[config.mk]
export PLATFORM = ihp-sg13g2
export DESIGN_NAME = ja_serial_rx_flat
export DESIGN_NICKNAME = d
export VERILOG_FILES = /design/src/rtl/ja_rx_pkg.sv /design/src/rtl/ja_serial_rx_if.sv /design/src/rtl/ja_rx_sync.sv /design/src/rtl/ja_serial_rx.sv /design/src/flat_wrapper.sv
export SDC_FILE = /design/constraint.sdc
export NUM_CORES = 1
export LEC_CHECK = 0
export BUFFER_PORTS_ARGS = -buffer_cell sg13g2_buf_2
export CAP_MARGIN = 30
export CORE_MARGIN = 20
export CORE_UTILIZATION = 58
export CTS_CLUSTER_DIAMETER = 120
export CTS_CLUSTER_SIZE = 5
export DETAILED_ROUTE_END_ITERATION = 8
export PLACE_DENSITY = 0.81
export SLEW_MARGIN = 40
export SYNTH_ARGS = -nofsm -noshare
export SYNTH_HDL_FRONTEND = slang
export SYNTH_SLANG_ARGS = --single-unit
[constraint.sdc]
create_clock -name clock -period 1.25 [get_ports clock]
set_input_delay 0.1875 -clock clock [delete_from_list [all_inputs] [get_ports clock]]
set_output_delay 0.1875 -clock clock [all_outputs]
set_load 0.02 [all_outputs]
[src/rtl/ja_rx_pkg.sv]
// Shared types and width helpers for the PMOD JA serial receiver.
// Optional parity framing is selected in the top by JA_RX_PARITY_EN.
package ja_rx_pkg;

  typedef enum logic [1:0] {
    IDLE   = 2'd0,
    SHIFT  = 2'd1,
    COMMIT = 2'd2
  } rx_state_e;

  localparam int DATA_W_DFLT  = 32;
  localparam int TIMEOUT_DFLT = 4096;

  // Bit count must represent 0 .. frame_bits+1 (the +1 flags an over-long frame).
  function automatic int cnt_w(input int frame_bits);
    return $clog2(frame_bits + 2);
  endfunction

  function automatic int to_w(input int timeout_cyc);
    return $clog2(timeout_cyc + 1);
  endfunction

  localparam int CNT_W = cnt_w(DATA_W_DFLT);
  localparam int TO_W  = to_w(TIMEOUT_DFLT);

endpackage

[src/rtl/ja_serial_rx_if.sv]
// Single-entry valid/ready word stream from the JA receiver to the MMIO path.
interface ja_serial_rx_if #(
  parameter int DATA_W = 32
);
  logic [DATA_W-1:0] rx_data;
  logic              rx_valid;
  logic              rx_ready;

  modport master (output rx_data, output rx_valid, input rx_ready);
  modport slave  (input rx_data, input rx_valid, output rx_ready);
endinterface

[src/rtl/ja_rx_sync.sv]
// Multi-flop synchronizer with a configurable reset level and edge pulses
// derived from the last stage against a registered copy.
module ja_rx_sync #(
  parameter int   STAGES  = 2,
  parameter logic RST_VAL = 1'b0
) (
  input  logic clock,
  input  logic reset,
  input  logic din,
  output logic level,
  output logic rise,
  output logic fall
);

  logic [STAGES-1:0] sync_q;
  logic              prev_q;

  always_ff @(posedge clock or negedge reset) begin
    if (!reset) begin
      sync_q <= {STAGES{RST_VAL}};
      prev_q <= RST_VAL;
    end else begin
      sync_q <= {sync_q[STAGES-2:0], din};
      prev_q <= sync_q[STAGES-1];
    end
  end

  assign level = sync_q[STAGES-1];
  assign rise  =  level & ~prev_q;
  assign fall  = ~level &  prev_q;

endmodule

[src/rtl/ja_serial_rx.sv]
// PMOD JA receive end: synchronizes the 3-wire link, deserializes MSB-first frames
// into a one-word buffer and reports busy back to the sender. Macro: JA_RX_PARITY_EN.
module ja_serial_rx
  import ja_rx_pkg::*;
#(
  parameter int DATA_W      = 32,
  parameter int SYNC_STAGES = 2,
  parameter int TIMEOUT_CYC = 4096
) (
  input  logic           clock,
  input  logic           reset,
  input  logic           ja_sdata,
  input  logic           ja_sclk,
  input  logic           ja_frame_n,
  output logic           ja_busy,
  ja_serial_rx_if.master rx,
  output logic           rx_overflow,
  output logic           rx_error,
  input  logic           clear_err
);

`ifdef JA_RX_PARITY_EN
  localparam int FRAME_W = DATA_W + 1;
`else
  localparam int FRAME_W = DATA_W;
`endif
  localparam int FCNT_W = cnt_w(FRAME_W);
  localparam int FTO_W  = to_w(TIMEOUT_CYC);

  localparam logic [FCNT_W-1:0] CNT_FULL = FCNT_W'(FRAME_W);
  localparam logic [FCNT_W-1:0] CNT_SAT  = FCNT_W'(FRAME_W + 1);
  localparam logic [FTO_W-1:0]  TO_LAST  = FTO_W'(TIMEOUT_CYC - 1);

  logic sdata_lvl, sdata_rise_unused, sdata_fall_unused;
  logic sclk_rise, sclk_lvl_unused, sclk_fall_unused;
  logic frame_rise, frame_fall, frame_lvl_unused;

  ja_rx_sync #(.STAGES(SYNC_STAGES), .RST_VAL(1'b0)) u_sync_sdata (
    .clock (clock),
    .reset (reset),
    .din   (ja_sdata),
    .level (sdata_lvl),
    .rise  (sdata_rise_unused),
    .fall  (sdata_fall_unused)
  );

  ja_rx_sync #(.STAGES(SYNC_STAGES), .RST_VAL(1'b0)) u_sync_sclk (
    .clock (clock),
    .reset (reset),
    .din   (ja_sclk),
    .level (sclk_lvl_unused),
    .rise  (sclk_rise),
    .fall  (sclk_fall_unused)
  );

  // frame_n resets to the asserted level so a frame already running at
  // reset release never produces the falling edge needed to start capture.
  ja_rx_sync #(.STAGES(SYNC_STAGES), .RST_VAL(1'b0)) u_sync_frame (
    .clock (clock),
    .reset (reset),
    .din   (ja_frame_n),
    .level (frame_lvl_unused),
    .rise  (frame_rise),
    .fall  (frame_fall)
  );

  rx_state_e           state_q;
  logic [FRAME_W-1:0]  shift_q;
  logic [FCNT_W-1:0]   bit_cnt_q;
  logic [FTO_W-1:0]    to_cnt_q;
  logic [DATA_W-1:0]   data_q;
  logic                valid_q;
  logic                busy_q;
  logic                ovf_q;
  logic                err_q;

  logic [DATA_W-1:0]   payload;
  logic                par_bad;
  logic                pop;
  logic                load;
  logic                err_set;
  logic                ovf_set;
  logic                timeout_hit;
  logic                valid_nxt;

`ifdef JA_RX_PARITY_EN
  assign payload = shift_q[DATA_W:1];
  assign par_bad = ^shift_q;
`else
  assign payload = shift_q;
  assign par_bad = 1'b0;
`endif

  assign pop = valid_q & rx.rx_ready;

  always_comb begin
    timeout_hit = 1'b0;
    err_set     = 1'b0;
    ovf_set     = 1'b0;
    load        = 1'b0;
    if (state_q == SHIFT && !sclk_rise && !frame_rise && to_cnt_q == TO_LAST) begin
      timeout_hit = 1'b1;
      err_set     = 1'b1;
    end
    if (state_q == COMMIT) begin
      if (bit_cnt_q != CNT_FULL || par_bad) begin
        err_set = 1'b1;
      end else if (!valid_q || pop) begin
        load = 1'b1;
      end else begin
        ovf_set = 1'b1;
      end
    end
    valid_nxt = load | (valid_q & ~pop);
  end

  always_ff @(posedge clock or negedge reset) begin
    if (!reset) begin
      state_q   <= IDLE;
      shift_q   <= '0;
      bit_cnt_q <= '0;
      to_cnt_q  <= '0;
    end else begin
      case (state_q)
        IDLE: begin
          if (frame_fall) begin
            state_q   <= SHIFT;
            shift_q   <= '0;
            bit_cnt_q <= '0;
            to_cnt_q  <= '0;
          end
        end
        SHIFT: begin
          // A bit arriving with the closing frame edge is still captured.
          if (sclk_rise) begin
            shift_q   <= {shift_q[FRAME_W-2:0], sdata_lvl};
            bit_cnt_q <= (bit_cnt_q == CNT_SAT) ? bit_cnt_q : bit_cnt_q + FCNT_W'(1);
            to_cnt_q  <= '0;
          end else begin
            to_cnt_q  <= to_cnt_q + FTO_W'(1);
          end
          if (frame_rise) begin
            state_q <= COMMIT;
          end else if (timeout_hit) begin
            state_q <= IDLE;
          end
        end
        COMMIT:  state_q <= IDLE;
        default: state_q <= IDLE;
      endcase
    end
  end

  always_ff @(posedge clock or negedge reset) begin
    if (!reset) begin
      data_q  <= '0;
      valid_q <= 1'b0;
      busy_q  <= 1'b0;
      ovf_q   <= 1'b0;
      err_q   <= 1'b0;
    end else begin
      if (load) begin
        data_q <= payload;
      end
      valid_q <= valid_nxt;
      busy_q  <= valid_nxt;
      if (ovf_set) begin
        ovf_q <= 1'b1;
      end else if (clear_err) begin
        ovf_q <= 1'b0;
      end
      if (err_set) begin
        err_q <= 1'b1;
      end else if (clear_err) begin
        err_q <= 1'b0;
      end
    end
  end

  assign rx.rx_data  = data_q;
  assign rx.rx_valid = valid_q;
  assign ja_busy     = busy_q;
  assign rx_overflow = ovf_q;
  assign rx_error    = err_q;

endmodule
[src/flat_wrapper.sv]
// flat-port wrapper written by rule: the top's interface ports become plain ports
module ja_serial_rx_flat import ja_rx_pkg::*;
#(
  parameter int DATA_W      = 32,
  parameter int SYNC_STAGES = 2,
  parameter int TIMEOUT_CYC = 4096
)
  (clock, reset, ja_sdata, ja_sclk, ja_frame_n, ja_busy, rx_overflow, rx_error, clear_err, rx_rx_data, rx_rx_valid, rx_rx_ready);
  ja_serial_rx_if #(.DATA_W(DATA_W)) rx_i ();
  input  logic clock;
  input  logic reset;
  input  logic ja_sdata;
  input  logic ja_sclk;
  input  logic ja_frame_n;
  output logic ja_busy;
  output logic rx_overflow;
  output logic rx_error;
  input  logic clear_err;
  output wire logic [$bits(rx_i.rx_data)-1:0] rx_rx_data;
  output wire logic [$bits(rx_i.rx_valid)-1:0] rx_rx_valid;
  input wire logic [$bits(rx_i.rx_ready)-1:0] rx_rx_ready;
  assign rx_rx_data = rx_i.rx_data;
  assign rx_rx_valid = rx_i.rx_valid;
  assign rx_i.rx_ready = rx_rx_ready;
  ja_serial_rx #(.DATA_W(DATA_W), .SYNC_STAGES(SYNC_STAGES), .TIMEOUT_CYC(TIMEOUT_CYC)) u_core (.clock(clock), .reset(reset), .ja_sdata(ja_sdata), .ja_sclk(ja_sclk), .ja_frame_n(ja_frame_n), .ja_busy(ja_busy), .rx(rx_i), .rx_overflow(rx_overflow), .rx_error(rx_error), .clear_err(clear_err));
endmodule
[ihp-sg13g2_excerpts/config.mk]
# From ihp-sg13g2/config.mk (excerpt)
# The design's config.mk overrides what is set with ?=.
export DONT_USE_CELLS += \
sg13g2_lgcp_1 \
sg13g2_sighold \
sg13g2_slgcp_1 \
sg13g2_dfrbp_2
export IO_PLACER_V ?= Metal2
export IO_PLACER_H ?= Metal3
export CORE_MARGIN ?= 17.5
export PLACE_DENSITY ?= 0.65
export MIN_ROUTING_LAYER    ?= Metal2
export MAX_ROUTING_LAYER    ?= Metal5
[ihp-sg13g2_excerpts/tech.lef]
# From ihp-sg13g2/lef/sg13g2_tech.lef (excerpt)
LAYER Metal2
  TYPE ROUTING ;
  DIRECTION VERTICAL ;
  PITCH 0.48 ;
  WIDTH 0.20 ;
END Metal2
LAYER Metal3
  TYPE ROUTING ;
  DIRECTION HORIZONTAL ;
  PITCH 0.42 ;
  WIDTH 0.20 ;
END Metal3
LAYER Metal4
  TYPE ROUTING ;
  DIRECTION VERTICAL ;
  PITCH 0.48 ;
  WIDTH 0.20 ;
END Metal4
LAYER Metal5
  TYPE ROUTING ;
  DIRECTION HORIZONTAL ;
  PITCH 0.42 ;
  WIDTH 0.20 ;
END Metal5
# From ihp-sg13g2/lef/sg13g2_stdcell.lef (excerpt)
SITE CoreSite
  CLASS CORE ;
  SIZE 0.48 BY 3.78 ;
END CoreSite
[ihp-sg13g2_excerpts/setRC.tcl]
# From ihp-sg13g2/setRC.tcl (excerpt)
# Resistance in kohm and capacitance in pF, per um of wire. Final timing uses extracted values instead.
set_layer_rc -layer Metal2 -resistance 2.53519E-03 -capacitance 1.69121E-04
set_layer_rc -layer Metal3 -resistance 1.54329E-03 -capacitance 1.82832E-04
set_layer_rc -layer Metal4 -resistance 6.31424E-04 -capacitance 1.66454E-04
set_layer_rc -layer Metal5 -resistance 6.84051E-04 -capacitance 8.57431E-05
set_wire_rc -signal -resistance 2.07259E-03 -capacitance 1.73072E-04
set_wire_rc -clock -resistance 2.48603E-03 -capacitance 1.44812E-04
[ihp-sg13g2_excerpts/cells.lib]
/* An excerpt, not the whole library; the values are those that the flow read. It holds, for a
   selection of cell families, the type with the most instances after synthesis (run 1). It also
   covers part of the worst setup path after synthesis (run 1). Delay tables are given for some arcs
   of that path, cut to the rows and columns near its slews and loads. Where several tables fit an
   arc's edges, the slowest sets its delay; tables that set no delay on this path are left out.
   Further tables are examples, with their first few index points only. Other cells, attributes and
   tables are omitted. */
/* ihp-sg13g2/lib/sg13g2_stdcell_typ_1p20V_25C.lib */
library (sg13g2_stdcell_typ_1p20V_25C) {
  delay_model : table_lookup;
  capacitive_load_unit (1,pf);
  leakage_power_unit : "1pW";
  time_unit : "1ns";
  voltage_unit : "1V";
  input_threshold_pct_fall : 50;
  input_threshold_pct_rise : 50;
  nom_temperature : 25;
  nom_voltage : 1.2;
  output_threshold_pct_fall : 50;
  output_threshold_pct_rise : 50;
  slew_lower_threshold_pct_fall : 20;
  slew_lower_threshold_pct_rise : 20;
  slew_upper_threshold_pct_fall : 80;
  slew_upper_threshold_pct_rise : 80;
  operating_conditions (sg13g2_stdcell_typ_1p20V_25C) {
    process : 1;
    temperature : 25;
    voltage : 1.2;
  }
  power_lut_template (POWER_7x7ds1) {
    variable_1 : input_transition_time;
    variable_2 : total_output_net_capacitance;
  }
  lu_table_template (TIMING_DELAY_7x7ds1) {
    variable_1 : input_net_transition;
    variable_2 : total_output_net_capacitance;
  }
  power_lut_template (passive_POWER_7x1ds1) {
    variable_1 : input_transition_time;
  }
  cell (sg13g2_buf_2) {
    area : 9.072;
    pin (X) {
      direction : "output";
      function : "A";
      timing () {
        related_pin : "A";
        timing_sense : positive_unate;
        timing_type : combinational;
        cell_fall (TIMING_DELAY_7x7ds1) {
          index_1 ("0.0186, 0.0966");
          index_2 ("0.001, 0.0468");
          values ( \
            "0.0610477, 0.122568", \
            "0.0973287, 0.160149" \
          );
        }
      }
    }
    pin (A) {
      direction : "input";
      capacitance : 0.00261926;
      rise_capacitance : 0.002663;
      fall_capacitance : 0.00257552;
    }
  }
  cell (sg13g2_dfrbpq_1) {
    area : 48.9888;
    cell_leakage_power : 510.516;
    pin (Q) {
      direction : "output";
      function : "IQ";
      timing () {
        related_pin : "CLK";
        timing_sense : non_unate;
        timing_type : rising_edge;
        cell_rise (TIMING_DELAY_7x7ds1) {
          index_1 ("0.0186, 0.0966, 0.174");
          index_2 ("0.001, 0.0234, 0.039");
          values ( \
            "0.156312, 0.221556, 0.264872", \
            "0.193883, 0.259702, 0.303134", \
            "0.219552, 0.28525, 0.328671" \
          );
        }
      }
    }
    pin (CLK) {
      direction : "input";
      capacitance : 0.00276968;
      rise_capacitance : 0.00296935;
      fall_capacitance : 0.00253673;
      internal_power () {
        rise_power (passive_POWER_7x1ds1) {
          index_1 ("0.0186, 0.0966");
          values ( \
            "0.0110468, 0.0106605" \
          );
        }
      }
    }
    pin (D) {
      direction : "input";
      capacitance : 0.00141962;
      rise_capacitance : 0.00140953;
      fall_capacitance : 0.00142972;
    }
    pin (RESET_B) {
      direction : "input";
      capacitance : 0.00508666;
      rise_capacitance : 0.00509659;
      fall_capacitance : 0.00507838;
    }
    ff (IQ,IQN) {
      clear : "RESET_B'";
      clocked_on : "CLK";
      next_state : "D";
    }
  }
  cell (sg13g2_inv_1) {
    area : 5.4432;
    cell_leakage_power : 63.0032;
    pin (Y) {
      direction : "output";
      function : "!(A)";
    }
    pin (A) {
      direction : "input";
      capacitance : 0.00286745;
      rise_capacitance : 0.0029192;
      fall_capacitance : 0.00281571;
    }
  }
  cell (sg13g2_mux2_1) {
    area : 18.144;
    cell_leakage_power : 246.339;
    pin (X) {
      direction : "output";
      function : "(!S*A0)+(S*A1)";
      timing () {
        related_pin : "S";
        timing_sense : negative_unate;
        timing_type : combinational;
        when : "(A0 * !A1)";
        cell_fall (TIMING_DELAY_7x7ds1) {
          index_1 ("0.0186, 0.0966, 0.174, 0.3294");
          index_2 ("0.001, 0.0234");
          values ( \
            "0.138607, 0.204684", \
            "0.171992, 0.237997", \
            "0.193266, 0.259153", \
            "0.223782, 0.289763" \
          );
        }
      }
      internal_power () {
        related_pin : "S";
        rise_power (POWER_7x7ds1) {
          index_1 ("0.0186, 0.0966, 0.174");
          index_2 ("0.001, 0.0234, 0.039");
          values ( \
            "0.00907677, 0.00945737, 0.00948487", \
            "0.00898543, 0.00934673, 0.00940513", \
            "0.00895423, 0.00924473, 0.00930633" \
          );
        }
      }
    }
    pin (A0) {
      direction : "input";
      capacitance : 0.00278055;
      rise_capacitance : 0.00282301;
      fall_capacitance : 0.00273808;
    }
    pin (A1) {
      direction : "input";
      capacitance : 0.00288461;
      rise_capacitance : 0.0029269;
      fall_capacitance : 0.00284232;
    }
    pin (S) {
      direction : "input";
      capacitance : 0.00505031;
      rise_capacitance : 0.00509659;
      fall_capacitance : 0.00500403;
    }
  }
  cell (sg13g2_nand3_1) {
    area : 9.072;
    pin (Y) {
      direction : "output";
      function : "!(A*B*C)";
      timing () {
        related_pin : "C";
        timing_sense : negative_unate;
        timing_type : combinational;
        cell_fall (TIMING_DELAY_7x7ds1) {
          index_1 ("0.0186, 0.0966");
          index_2 ("0.001, 0.0234");
          values ( \
            "0.0571511, 0.192513", \
            "0.0828929, 0.223763" \
          );
        }
      }
    }
    pin (A) {
      direction : "input";
      capacitance : 0.00287977;
      rise_capacitance : 0.00291574;
      fall_capacitance : 0.0028438;
    }
    pin (B) {
      direction : "input";
      capacitance : 0.00300949;
      rise_capacitance : 0.00311491;
      fall_capacitance : 0.00290407;
    }
    pin (C) {
      direction : "input";
      capacitance : 0.00297917;
      rise_capacitance : 0.00310025;
      fall_capacitance : 0.00285809;
    }
  }
  cell (sg13g2_nor2_1) {
    area : 7.2576;
    cell_leakage_power : 82.9235;
    pin (Y) {
      direction : "output";
      function : "!(A+B)";
    }
    pin (A) {
      direction : "input";
      capacitance : 0.00304068;
      rise_capacitance : 0.00301218;
      fall_capacitance : 0.00306918;
    }
    pin (B) {
      direction : "input";
      capacitance : 0.00291906;
      rise_capacitance : 0.00299277;
      fall_capacitance : 0.00284534;
    }
  }
  cell (sg13g2_nor4_2) {
    area : 21.7728;
    pin (Y) {
      direction : "output";
      function : "!(A+B+C+D)";
      timing () {
        related_pin : "C";
        timing_sense : negative_unate;
        timing_type : combinational;
        cell_rise (TIMING_DELAY_7x7ds1) {
          index_1 ("0.0186, 0.0966");
          index_2 ("0.001, 0.0468");
          values ( \
            "0.0914896, 0.366506", \
            "0.115165, 0.392629" \
          );
        }
      }
    }
    pin (A) {
      direction : "input";
      capacitance : 0.00575888;
      rise_capacitance : 0.00569235;
      fall_capacitance : 0.0058254;
    }
    pin (B) {
      direction : "input";
      capacitance : 0.00571716;
      rise_capacitance : 0.00569981;
      fall_capacitance : 0.0057345;
    }
    pin (C) {
      direction : "input";
      capacitance : 0.00567206;
      rise_capacitance : 0.00570015;
      fall_capacitance : 0.00564397;
    }
    pin (D) {
      direction : "input";
      capacitance : 0.00553397;
      rise_capacitance : 0.00571868;
      fall_capacitance : 0.00534926;
    }
  }
  cell (sg13g2_o21ai_1) {
    area : 9.072;
    cell_leakage_power : 126.64;
    pin (Y) {
      direction : "output";
      function : "!((A1+A2)*B1)";
    }
    pin (A1) {
      direction : "input";
      capacitance : 0.00337155;
      rise_capacitance : 0.00346418;
      fall_capacitance : 0.00327892;
    }
    pin (A2) {
      direction : "input";
      capacitance : 0.0033406;
      rise_capacitance : 0.00352754;
      fall_capacitance : 0.00315366;
    }
    pin (B1) {
      direction : "input";
      capacitance : 0.00320963;
      rise_capacitance : 0.00329962;
      fall_capacitance : 0.00311964;
    }
  }
  cell (sg13g2_or2_1) {
    area : 9.072;
    pin (X) {
      direction : "output";
      function : "(A+B)";
      timing () {
        related_pin : "A";
        timing_sense : positive_unate;
        timing_type : combinational;
        cell_fall (TIMING_DELAY_7x7ds1) {
          index_1 ("0.174, 0.3294, 0.6408");
          index_2 ("0.001, 0.0234, 0.039");
          values ( \
            "0.142595, 0.209748, 0.246085", \
            "0.172335, 0.242905, 0.279786", \
            "0.213307, 0.291009, 0.328787" \
          );
        }
      }
    }
    pin (A) {
      direction : "input";
      capacitance : 0.00246875;
      rise_capacitance : 0.0024593;
      fall_capacitance : 0.00247819;
    }
    pin (B) {
      direction : "input";
      capacitance : 0.00229712;
      rise_capacitance : 0.00234896;
      fall_capacitance : 0.00224527;
    }
  }
}
Cells and area after synthesis (run 1), for the excerpt's cell types
cells by type
  cell              count  total area (um^2)
  dfrbpq_1          96     4702.9
  mux2_1            59     1070.5
  o21ai_1           29     263.1
  inv_1             28     152.4
  nor2_1            25     181.4
  buf_2             9      81.6
  nand3_1           8      72.6
  nor4_2            1      21.8
  or2_1             1      9.1
  other types (19)  101    1085.0
  all cells         357    7640.4

Worst setup path after synthesis (run 1), arc by arc
No wires, ideal clock.

start of the path
  path type = register -> register
  launch clock arrival = 0.0000 ns

arc by arc
  cell      timing arc  edge in and out  input slew (ns)  load capacitance (pF)  cell delay (ns)
  dfrbpq_1  CLK -> Q    rise -> rise     0.0000           0.0148                 0.1874
  nand3_1   C -> Y      rise -> fall     0.0701           0.0198                 0.1905
  or2_1     A -> X      fall -> fall     0.1837           0.0026                 0.1492
  buf_2     A -> X      fall -> fall     0.0299           0.0206                 0.0926
  nor4_2    C -> Y      fall -> rise     0.0443           0.0051                 0.1240
  mux2_1    S -> X      rise -> fall     0.1071           0.0014                 0.1761

at the end point
  data arrival time = 0.9198 ns
  data required time = 1.1281 ns
  setup slack = 0.2082 ns

==> results by group, run 1 <==
Floorplan
  • Initial Util: 61.0%
  • FP Rows: 29
  • Die span in x: 155 um
  • Area of the core: 12500 um2
  • Die height: 155 um
  • Die area: 24000 um2
  • Top Ports: 43
  • # Taps: 0

Run status
  • Status: complete, but fails checks
  • Failing checks: fanout limit

Finish
  • Most common cell after layout, fill and taps aside: dfrbpq_1
  • Multi-input gate area: 2510 um2
  • Fraction of layout cells with a size suffix above 1: 19.1%
  • Most frequent cells in the layout: 96 x dfrbpq_1, 58 x mux2_1, 52 x buf_2
  • Reg area: 4700 um2
  • Synth-to-layout area growth: 14.0%
  • Filler instances: 546
  • Nets: 459
  • Ant diodes: 0

Drt
  • WL final: 11600 um
  • Post-route ant nets: 0
  • Router iterations before antenna repair: 4
  • DR vias: 2854
  • Drt wl/cell: 25.8 um
  • WL Metal2: 6010 um
  • Routed vias/inst: 6.34
  • DR WL Metal4: 446 um
  • WL Metal3: 5130 um
  • Initial DRC Count: 142
  • Residual DRC: 0

STA
  • Final Max Slew Viols: 0
  • Min Tclk post-route: 1.14 ns
  • Final setup violating endpoints: 0
  • Worst Slack Setup Final: 0.106 ns
  • RSZ-0062 raised after global routing: no
  • Max Freq: 874 MHz
  • Max-fanout violation count: 1
  • Setup TNS: 0 ns
  • Slew margin rel.: 87.6%
  • Final Hold Vio Count: 0
  • Final Cycle Share: 91.5%
  • Skew final: 0.00237 ns
  • Worst hold margin: 0.0636 ns
  • Measured slew at the worst slew-check pin: 0.311 ns

Placement
  • Dpl hpwl: 8910 um
  • Port bufs: 42
  • DP Worst Slack: 0.0822 ns
  • RePlAce Congestion: 0.499

Worst setup path
  • Top delay family on crit path: buffers and inverters
  • Crit path DAT: 1.36 ns
  • CP Cell Sequence: buf_1 -> o21ai_1 -> buf_2 -> nor3_1 -> mux2_1
  • Slowest cell on crit path: dfrbpq_1
  • Worst r2r path cells: 5
  • CP endpoint kind: register
  • Setup crit start kind: register
  • R2R Setup Slk: 0.11 ns
  • Critical Path Stages: 5
  • Largest fanout on the critical path: 7
  • Kind of critical path: reg -> reg
  • Worst path max stage delay: 0.21 ns
  • Crit path buf inv count: 2
  • Data required time of the worst path: 1.47 ns

Clock tree
  • Clock Latency Late Sink: 0.33 ns
  • Longest Clk Path Bufs: 2
  • Clock slew at reported path FFs: 0.04 ns
  • Cts bufs inserted: 17
  • Setup Fix Bufs, Post-CTS: 0
  • Clk root buf: buf_4
  • Clock sinks: 96
  • CTS tree: built
  • H-tree levels: 4

Power
  • PwrDens: 759 nW/um2
  • VDD IR-drop max: 0.00903 V
  • Leakage: 297 nW
  • Final Power: 6.62 mW

Hold path
  • HP Class: in -> reg
  • Hold Crit Depth: 4

Global routing
  • Total GRT Usage: 6.95%
  • Congestion Overflow GR: 0
  • Pin count of the biggest net entering global routing: 17
  • Layer with the highest usage: Metal2
  • GR Util Metal3: 10.9%
  • Grt Metal2 use: 17.5%
  • Vias in the first global route: 3043
  • First-pass GRT wire length: 19000 um
  • Antenna violations before repair: 0
  • Routing usage on Metal4: 0.269%

Run
  • Max Cap Viol: 0

Synthesis
  • Cells after synthesis: 357
  • Register bit count reported by yosys: 96
  • Yosys cell types: 28
  • Synth warn: 1
  • Sequential cell area fraction in the yosys report: 61.6%
  • Avg Inst Size Synth: 21.4 um2
  • Mapped Area: 7640 um2
  • Top FF cell, synth: dfrbpq_1
  • Syn Nets: 364
cell type report:
| cell class | instances | area share (%) |
|---|---|---|
| inverter | 29 | 1.83 |
| multi-input combinational | 208 | 28.8 |
| sequential | 96 | 54.0 |
| timing repair buffer | 100 | 10.9 |
| clock buffer | 17 | 4.50 |
path summary, 6_finish.rpt:
kind | from | end
min in group asynchronous | reset | u_core.to_cnt_q[10]
worst min-delay path | clear_err | u_core.rx_overflow
worst min register to register | u_core.u_sync_frame.sync_q[0] | u_core.u_sync_frame.sync_q[1]
max in group asynchronous | reset | u_core.rx.rx_data[24]
worst max register to register | u_core.state_q[0] | u_core.to_cnt_q[8]
worst max-delay path | u_core.state_q[0] | u_core.to_cnt_q[8]
metal layers:
| layer | vias up | part of all wire [%] |
|---|---|---|
| Metal2 | 1258 | 52 |
| Metal4 | 5 | 3.8 |
| Metal1 | 1512 | - |
| Metal3 | 79 | 44 |
| Metal5 | - | 0.23 |
state kept, by name (all words and copies together) (netlist names):
name / cells
u_core.bit_cnt_q: 6
u_core.payload: 32
u_core.rx.rx_data: 32
u_core.rx.rx_valid: 1
u_core.rx_error: 1
u_core.rx_overflow: 1
u_core.state_q: 2
u_core.to_cnt_q: 13
u_core.u_sync_frame.prev_q: 1
u_core.u_sync_frame.sync_q: 2
u_core.u_sync_sclk.prev_q: 1
u_core.u_sync_sclk.sync_q: 2
u_core.u_sync_sdata.sync_q: 2
worst reg2reg max path, stage delays in order, from the launching register on:
cell and delay [ns]:
dfrbpq_1 0.21, buf_1 0.17, o21ai_1 0.16, buf_2 0.15
nor3_1 0.14, mux2_1 0.19
cells by family (layout without fill, tap and decap cells):
logic type | count (synthesis) | after routing | share of synthesized area [%]
buffers and inverters | 53 | 146 | 5.84
and+or+nand+nor | 98 | 98 | 12.4
muxes | 59 | 59 | 14.0
AOI/OAI and AO/OA | 51 | 51 | 6.22
DFF | 96 | 96 | 61.6
synth_stat cells (2+ instances only):
cell type	n	area share, %
a21oi_1	18	2.1
or4_1	3	0.57
nor2b_2	4	0.66
buf_4	2	0.38
buf_1	8	0.76
nor2_1	25	2.4
dfrbpq_1	96	62
or3_1	2	0.33
nand3_1	8	0.95
nor2b_1	7	0.83
buf_8	5	1.5
and2_1	2	0.24
mux2_1	59	14
nand2b_1	4	0.47
inv_1	28	2.0
buf_2	9	1.1
nor3_1	11	1.3
o21ai_1	29	3.4
nand4_1	24	3.4
a21o_1	3	0.50
nand2_1	3	0.28
where the power goes:
part / switching, mW / internal (mW)
clock network: 0.686 / 0.965
registers: 0.0673 / 4.32
logic: 0.349 / 0.227
total: 1.10 / 5.51
per-stage QoR:
step	instance area (um2)	std cells	utilization, %
2_1_floorplan	7640	357	-
3_3_place_gp	8250	429	65.9
3_5_place_dp	8260	430	65.9
4_1_cts	8700	450	69.4
5_1_grt	8710	450	69.6
6_report	8710	450	69.6
what timing repair did:
action | CTS | global route
hold buffers | 3 | 0
gates resized for setup | 0 | 4
hold endpoints to repair | 3 | 0
setup endpoints to repair | 0 | 4
Power figures use the tool's default switching activity.
==> run 2: changes to the inputs <==
Settings changed: CELL_PAD_IN_SITES_DETAIL_PLACEMENT from default to 0, CELL_PAD_IN_SITES_GLOBAL_PLACEMENT from default to 1, CORE_UTILIZATION 58 to 29, PLACE_DENSITY 0.81 to 0.52, REMOVE_ABC_BUFFERS from default to 1.
==> run 2 against run 1 <==
Compared with the run above: the run still ends with fanout limit unresolved; sequential share of layout area fell by 2.5 points; critical endpoint is now u_core.payload[7]; via count fell by 2.3%; critical path type unchanged; utilization shrank 34 points; highest routed layer is now Metal4; setup slack gained 0.010 ns.
==> results by group, run 2 (synthesized netlist as in run 1, its figures left out) <==
Run status
  • Status: complete, but fails checks
  • Failing checks: fanout limit

Clock tree
  • H-tree levels: 4
  • CTS tree: built
  • Clock slew at reported path FFs: 0.03 ns
  • Setup Fix Bufs, Post-CTS: 0
  • Clock Latency Late Sink: 0.30 ns
  • Clk root buf: buf_8
  • Longest Clk Path Bufs: 2
  • Cts bufs inserted: 17
  • Clock sinks: 96

Finish
  • Nets: 469
  • Filler instances: 1637
  • Core Util, Final: 35.6%
  • Ant diodes: 0
  • Most common cell after layout, fill and taps aside: dfrbpq_1
  • Synth-to-layout area growth: 19.6%
  • Fraction of layout cells with a size suffix above 1: 18.5%
  • Most frequent cells in the layout: 96 x dfrbpq_1, 59 x mux2_1, 53 x buf_2

Floorplan
  • # Taps: 0
  • Die span in x: 202 um
  • Top Ports: 43
  • Die area: 40900 um2
  • Initial Util: 29.8%
  • FP Rows: 42
  • Die height: 202 um
  • Area of the core: 25700 um2

Global routing
  • Vias in the first global route: 3085
  • Antenna violations before repair: 0
  • Total GRT Usage: 4.35%
  • Pin count of the biggest net entering global routing: 17
  • First-pass GRT wire length: 20100 um
  • Congestion Overflow GR: 0

Drt
  • Initial DRC Count: 100
  • Drt wl/cell: 27.3 um
  • Router iterations before antenna repair: 4
  • Routed vias/inst: 6.06
  • Post-route ant nets: 0
  • Residual DRC: 0
  • DR vias: 2789
  • WL final: 12600 um

Worst setup path
  • Setup crit start kind: register
  • Worst setup path startpoint: u_core.state_q[0]
  • Largest fanout on the critical path: 8
  • Data required time of the worst path: 1.43 ns
  • Worst R2R Start: u_core.state_q[0]
  • Kind of critical path: reg -> reg
  • CP endpoint kind: register
  • Crit path DAT: 1.31 ns

Power
  • Leakage: 1090 nW
  • Final Power: 7.82 mW
  • PwrDens: 856 nW/um2
  • VDD IR-drop max: 0.00653 V

Placement
  • DP Worst Slack: 0.0689 ns
  • Port bufs: 42
  • RePlAce Congestion: 0.507
  • Dpl hpwl: 9620 um

STA
  • Max-fanout violation count: 1
  • Worst Slack Setup Final: 0.116 ns
  • Final setup violating endpoints: 0
  • Measured slew at the worst slew-check pin: 0.330 ns
  • Final Hold Vio Count: 0
  • Slew margin rel.: 86.8%
  • Final Max Slew Viols: 0
  • Skew final: 0.0112 ns
  • Final Cycle Share: 90.7%
  • Min Tclk post-route: 1.13 ns
  • RSZ-0062 raised after global routing: no
  • Max Freq: 882 MHz

Hold path
  • HP Start: clear_err
  • HP Class: in -> reg

Run
  • Max Cap Viol: 0
==> run 2: changes by cell type in the layout (fill, tap and decap cells not counted), sizes merged <==
cell / before / now
buf: 114 / 124
==> run 2: area by class of cell <==
cell class	instances	area, um2	share of cell area [%]
Sequential cell	96	4700	51.5
Timing Repair Buffer	110	1030	11.3
Multi-Input combinational cell	208	2490	27.3
Clock buffer	17	749	8.20
Inverter	29	160	1.75
==> run 2: worst paths after layout <==
| check | to | slack, ns | depth (start not counted) |
|---|---|---|---|
| worst min register to register | u_core.u_sync_sclk.sync_q[1] | 0.19 | 0 |
| max in group asynchronous | u_core.rx.rx_data[26] | 0.68 | 3 |
| worst max-delay path | u_core.payload[7] | 0.12 | 5 |
| worst min-delay path | u_core.rx_overflow | 0.11 | 4 |
| worst max register to register | u_core.payload[7] | 0.12 | 5 |
| min in group asynchronous | u_core.payload[3] | 0.27 | 2 |
==> run 2: per-layer routing <==
layer	track usage, %	wire [um]	vias up
Metal4	0	132	0
Metal3	7.39	5960	19
Metal5	0	0	-
Metal1	-	-	1534
Metal2	10.3	6480	1236
==> run 2: metrics by stage <==
step	TNS [ns]	hold WS, ns	instance area [um2]	std cells
2_1_floorplan	-32.94	0.184	7350	333
3_3_place_gp	0	0.187	8340	440
3_5_place_dp	0	0.186	8340	440
4_1_cts	0	0.101	9140	460
5_1_grt	0	0.119	9140	460
6_report	0	0.112	9140	460
==> run 2: report_power, final <==
part	switching, mW	internal, mW
clock	0.885	1.91
sequential	0.0558	4.33
combinational	0.378	0.263
total	1.32	6.50
==> run 2: repair_timing <==
action,CTS,global route
endpoints found under the hold margin,3,0
setup endpoints to repair,0,1
hold buffers,3,0
resized for setup,0,1
==> run 2: critical path: stages (launching register included) <==
cell	delay [ns]
dfrbpq_1	0.24
mux2_1	0.19
nor2_1	0.14
buf_8	0.13
buf_2	0.14
mux2_1	0.18
==> run 3: changes to the inputs <==
Settings changed: ABC_AREA from default to 1, PLACE_DENSITY 0.52 to 0.53, SETUP_SLACK_MARGIN from default to 0.15.
==> run 3 against run 2 <==
Compared with the run above: the flow still finishes with violations (fanout limit); utilization rose by 2.3 points; sequential power up 2%; synthesized area down 5.1%; die area down 4.1%; critical path type unchanged; largest cell class unchanged; largest power group unchanged.
==> results by group, run 3 <==
Worst setup path
  • Worst R2R Start: u_core.to_cnt_q[2]
  • R2r endpoint: u_core.to_cnt_q[8]
  • Crit path buf inv count: 3
  • Top delay family on crit path: simple AND/OR/NAND/NOR gates
  • CP endpoint kind: register
  • Worst path max stage delay: 0.19 ns
  • Kind of critical path: reg -> reg
  • Critical path endpoint: u_core.to_cnt_q[8]
  • R2R Setup Slk: 0.13 ns
  • Worst setup path startpoint: u_core.to_cnt_q[2]
  • Critical Path Stages: 11
  • Crit path DAT: 1.30 ns
  • Largest fanout on the critical path: 3
  • Slowest cell on crit path: dfrbpq_2
  • CP dominant cell by count: nand2_2
  • Worst r2r path cells: 11
  • CP Cell Sequence: inv_1 -> nor3_2 -> buf_2 -> nand2_2 -> nor2_2 -> nand2_2 -> nor2b_2 -> nand2_2 -> inv_1 -> nor2_1 -> nor3_2
  • Setup crit start kind: register
  • Data required time of the worst path: 1.43 ns

Floorplan
  • Initial Util: 29.6%
  • Die height: 198 um
  • Top Ports: 43
  • Die span in x: 198 um
  • FP Rows: 41
  • # Taps: 0
  • Die area: 39300 um2
  • Area of the core: 24500 um2

Synthesis
  • Yosys cell types: 25
  • Synth warn: 1
  • Ranking of synthesized cells by area: dfrbpq_1 65%, o21ai_1 8.9%, nand3_1 4.6%
  • Cells after synthesis: 398
  • Sequential cell area fraction in the yosys report: 64.8%
  • Top FF cell, synth: dfrbpq_1
  • Avg Inst Size Synth: 18.2 um2
  • Register bit count reported by yosys: 96
  • Mapped Area: 7250 um2
  • Synth top area share: 64.8%
  • Synth cell count leaders: 96 x dfrbpq_1, 71 x o21ai_1, 59 x inv_1, 44 x nand2_1, 37 x nand3_1
  • Largest area contributor in the netlist: dfrbpq_1
  • Most common cell in the netlist: dfrbpq_1

Clock tree
  • Clock sinks: 96
  • H-tree levels: 4
  • Clock Latency Late Sink: 0.30 ns
  • Longest Clk Path Bufs: 2
  • Clk root buf: buf_8
  • Cts bufs inserted: 17
  • CTS tree: built
  • Clock slew at reported path FFs: 0.03 ns

STA
  • Max Freq: 891 MHz
  • Min Tclk post-route: 1.12 ns
  • Setup TNS: 0 ns
  • Worst hold margin: 0.116 ns
  • Final Hold Vio Count: 0
  • Measured slew at the worst slew-check pin: 0.228 ns
  • Final Max Slew Viols: 0
  • Max-fanout violation count: 1
  • Skew final: 0.00553 ns
  • Final setup violating endpoints: 0
  • Final Cycle Share: 89.8%
  • RSZ-0062 raised after global routing: yes
  • Slew margin rel.: 90.9%

Run status
  • Failing checks: fanout limit
  • Status: complete, but fails checks

Power
  • Sequential share of power: 52.6%
  • NetSw: 1.66 mW
  • PwrDens: 915 nW/um2
  • Logic pwr share: 14.3%
  • Clock Power Share: 33.1%
  • Cell Int Power: 6.82 mW
  • VDD IR-drop max: 0.0151 V
  • Net Sw Frac: 19.6%
  • Leakage: 1000 nW

Drt
  • Routed vias/inst: 5.64
  • DR vias: 2950
  • WL final: 12500 um
  • Router iterations before antenna repair: 4
  • Drt wl/cell: 23.9 um
  • Post-route ant nets: 0
  • Initial DRC Count: 71
  • Residual DRC: 0

Placement
  • Port bufs: 42
  • Post-Place Cells: 477
  • Dpl hpwl: 9060 um
  • RePlAce Congestion: 0.503

Finish
  • Synth-to-layout area growth: 27.9%
  • Fraction of layout cells with a size suffix above 1: 27.0%
  • Filler instances: 1552
  • Most frequent cells in the layout: 90 x dfrbpq_1, 71 x o21ai_1, 62 x buf_2
  • Nets: 532
  • Most common cell after layout, fill and taps aside: dfrbpq_1
  • Final non-filler cell total: 523
  • Ant diodes: 0

Hold path
  • HP Class: in -> reg

Global routing
  • First-pass GRT wire length: 19900 um
  • Vias in the first global route: 3232
  • Pin count of the biggest net entering global routing: 17
  • Congestion Overflow GR: 0
  • Antenna violations before repair: 0
  • Total GRT Usage: 4.48%

Run
  • Max Cap Viol: 0
==> run 3: cell count changes after synthesis, moves of 4 or more <==
cell	delta
a21oi_1	-11
buf_2	-4
buf_4	+7
buf_8	-4
inv_1	+31
mux2_1	-59
nand2_1	+41
nand2_2	+5
nand3_1	+29
nand4_1	-18
nor2_1	-7
nor2_2	+5
o21ai_1	+42
==> run 3: worst min path at each step <==
| stage | from | to | slack, ns | cells past startpoint |
|---|---|---|---|---|
| floorplan | u_core.u_sync_frame.sync_q[0] | u_core.u_sync_frame.sync_q[1] | 0.18 | 0 |
| detailed placement | u_core.u_sync_sclk.sync_q[0] | u_core.u_sync_sclk.sync_q[1] | 0.19 | 0 |
| global placement | u_core.u_sync_sdata.sync_q[0] | u_core.u_sync_sdata.sync_q[1] | 0.18 | 0 |
| global route | clear_err | u_core.rx_overflow | 0.08 | 3 |
| finish | clear_err | u_core.rx_overflow | 0.12 | 3 |
| CTS | clear_err | u_core.rx_overflow | 0.1 | 3 |
==> run 3: metal layers <==
layer	vias to the layer above	global-route usage (%)	part of all wire, %	wire [um]
Metal5	-	0	0.024	3
Metal4	2	0	0.44	55
Metal3	16	7.44	46	5680
Metal2	1302	10.9	54	6740
Metal1	1630	-	-	-
==> run 3: cells by family after synthesis <==
kind of cell / after synthesis / synth area share [%]
AOI/OAI and AO/OA: 82 / 10.5
buffers and inverters: 82 / 7.98
DFF: 96 / 64.8
and+or+nand+nor: 138 / 16.7
==> run 3: through the flow <==
step | util (%) | power (mW) | area [um2] | setup WS (ns)
global placement | 32.2 | 5.45 | 7890 | 0.0832
detailed placement | 32.3 | 5.46 | 7900 | -0.0515
floorplan | - | 4.97 | 7010 | -0.652
finish | 37.9 | 8.48 | 9270 | 0.127
CTS | 36.4 | 8.41 | 8910 | 0.124
global route | 37.9 | 8.81 | 9270 | 0.0470
==> run 3: repair_timing <==
action | in CTS | in global routing
setup endpoints to repair | 54 | 80
resized for setup | 24 | 44
endpoints found under the hold margin | 3 | 0
hold buffers | 3 | 0
pin swaps | 7 | 22
setup buffers | 13 | 13
==> run 3: layout make-up <==
cell class | instances | area, um2 | area share, %
Clock buffer | 17 | 749 | 8.08
Inverter | 61 | 339 | 3.66
Multi-Input combinational cell | 220 | 2040 | 22.0
Sequential cell | 96 | 4710 | 50.8
Timing Repair Buffer | 129 | 1430 | 15.4
==> run 3: power groups by stage <==
stage | Sequential [mW] | Clock [mW] | Combinational, mW
6_report | 4.46 | 2.81 | 1.21
5_1_grt | 4.47 | 2.99 | 1.35
4_1_cts | 4.45 | 2.87 | 1.08
3_5_place_dp | 4.49 | 0 | 0.967
3_3_place_gp | 4.49 | 0 | 0.958
2_1_floorplan | 4.48 | 0 | 0.493
==> run 3: worst min-delay path: stages <==
cell    delay, ns
buf_2        0.05
inv_1        0.04
a21o_1       0.10
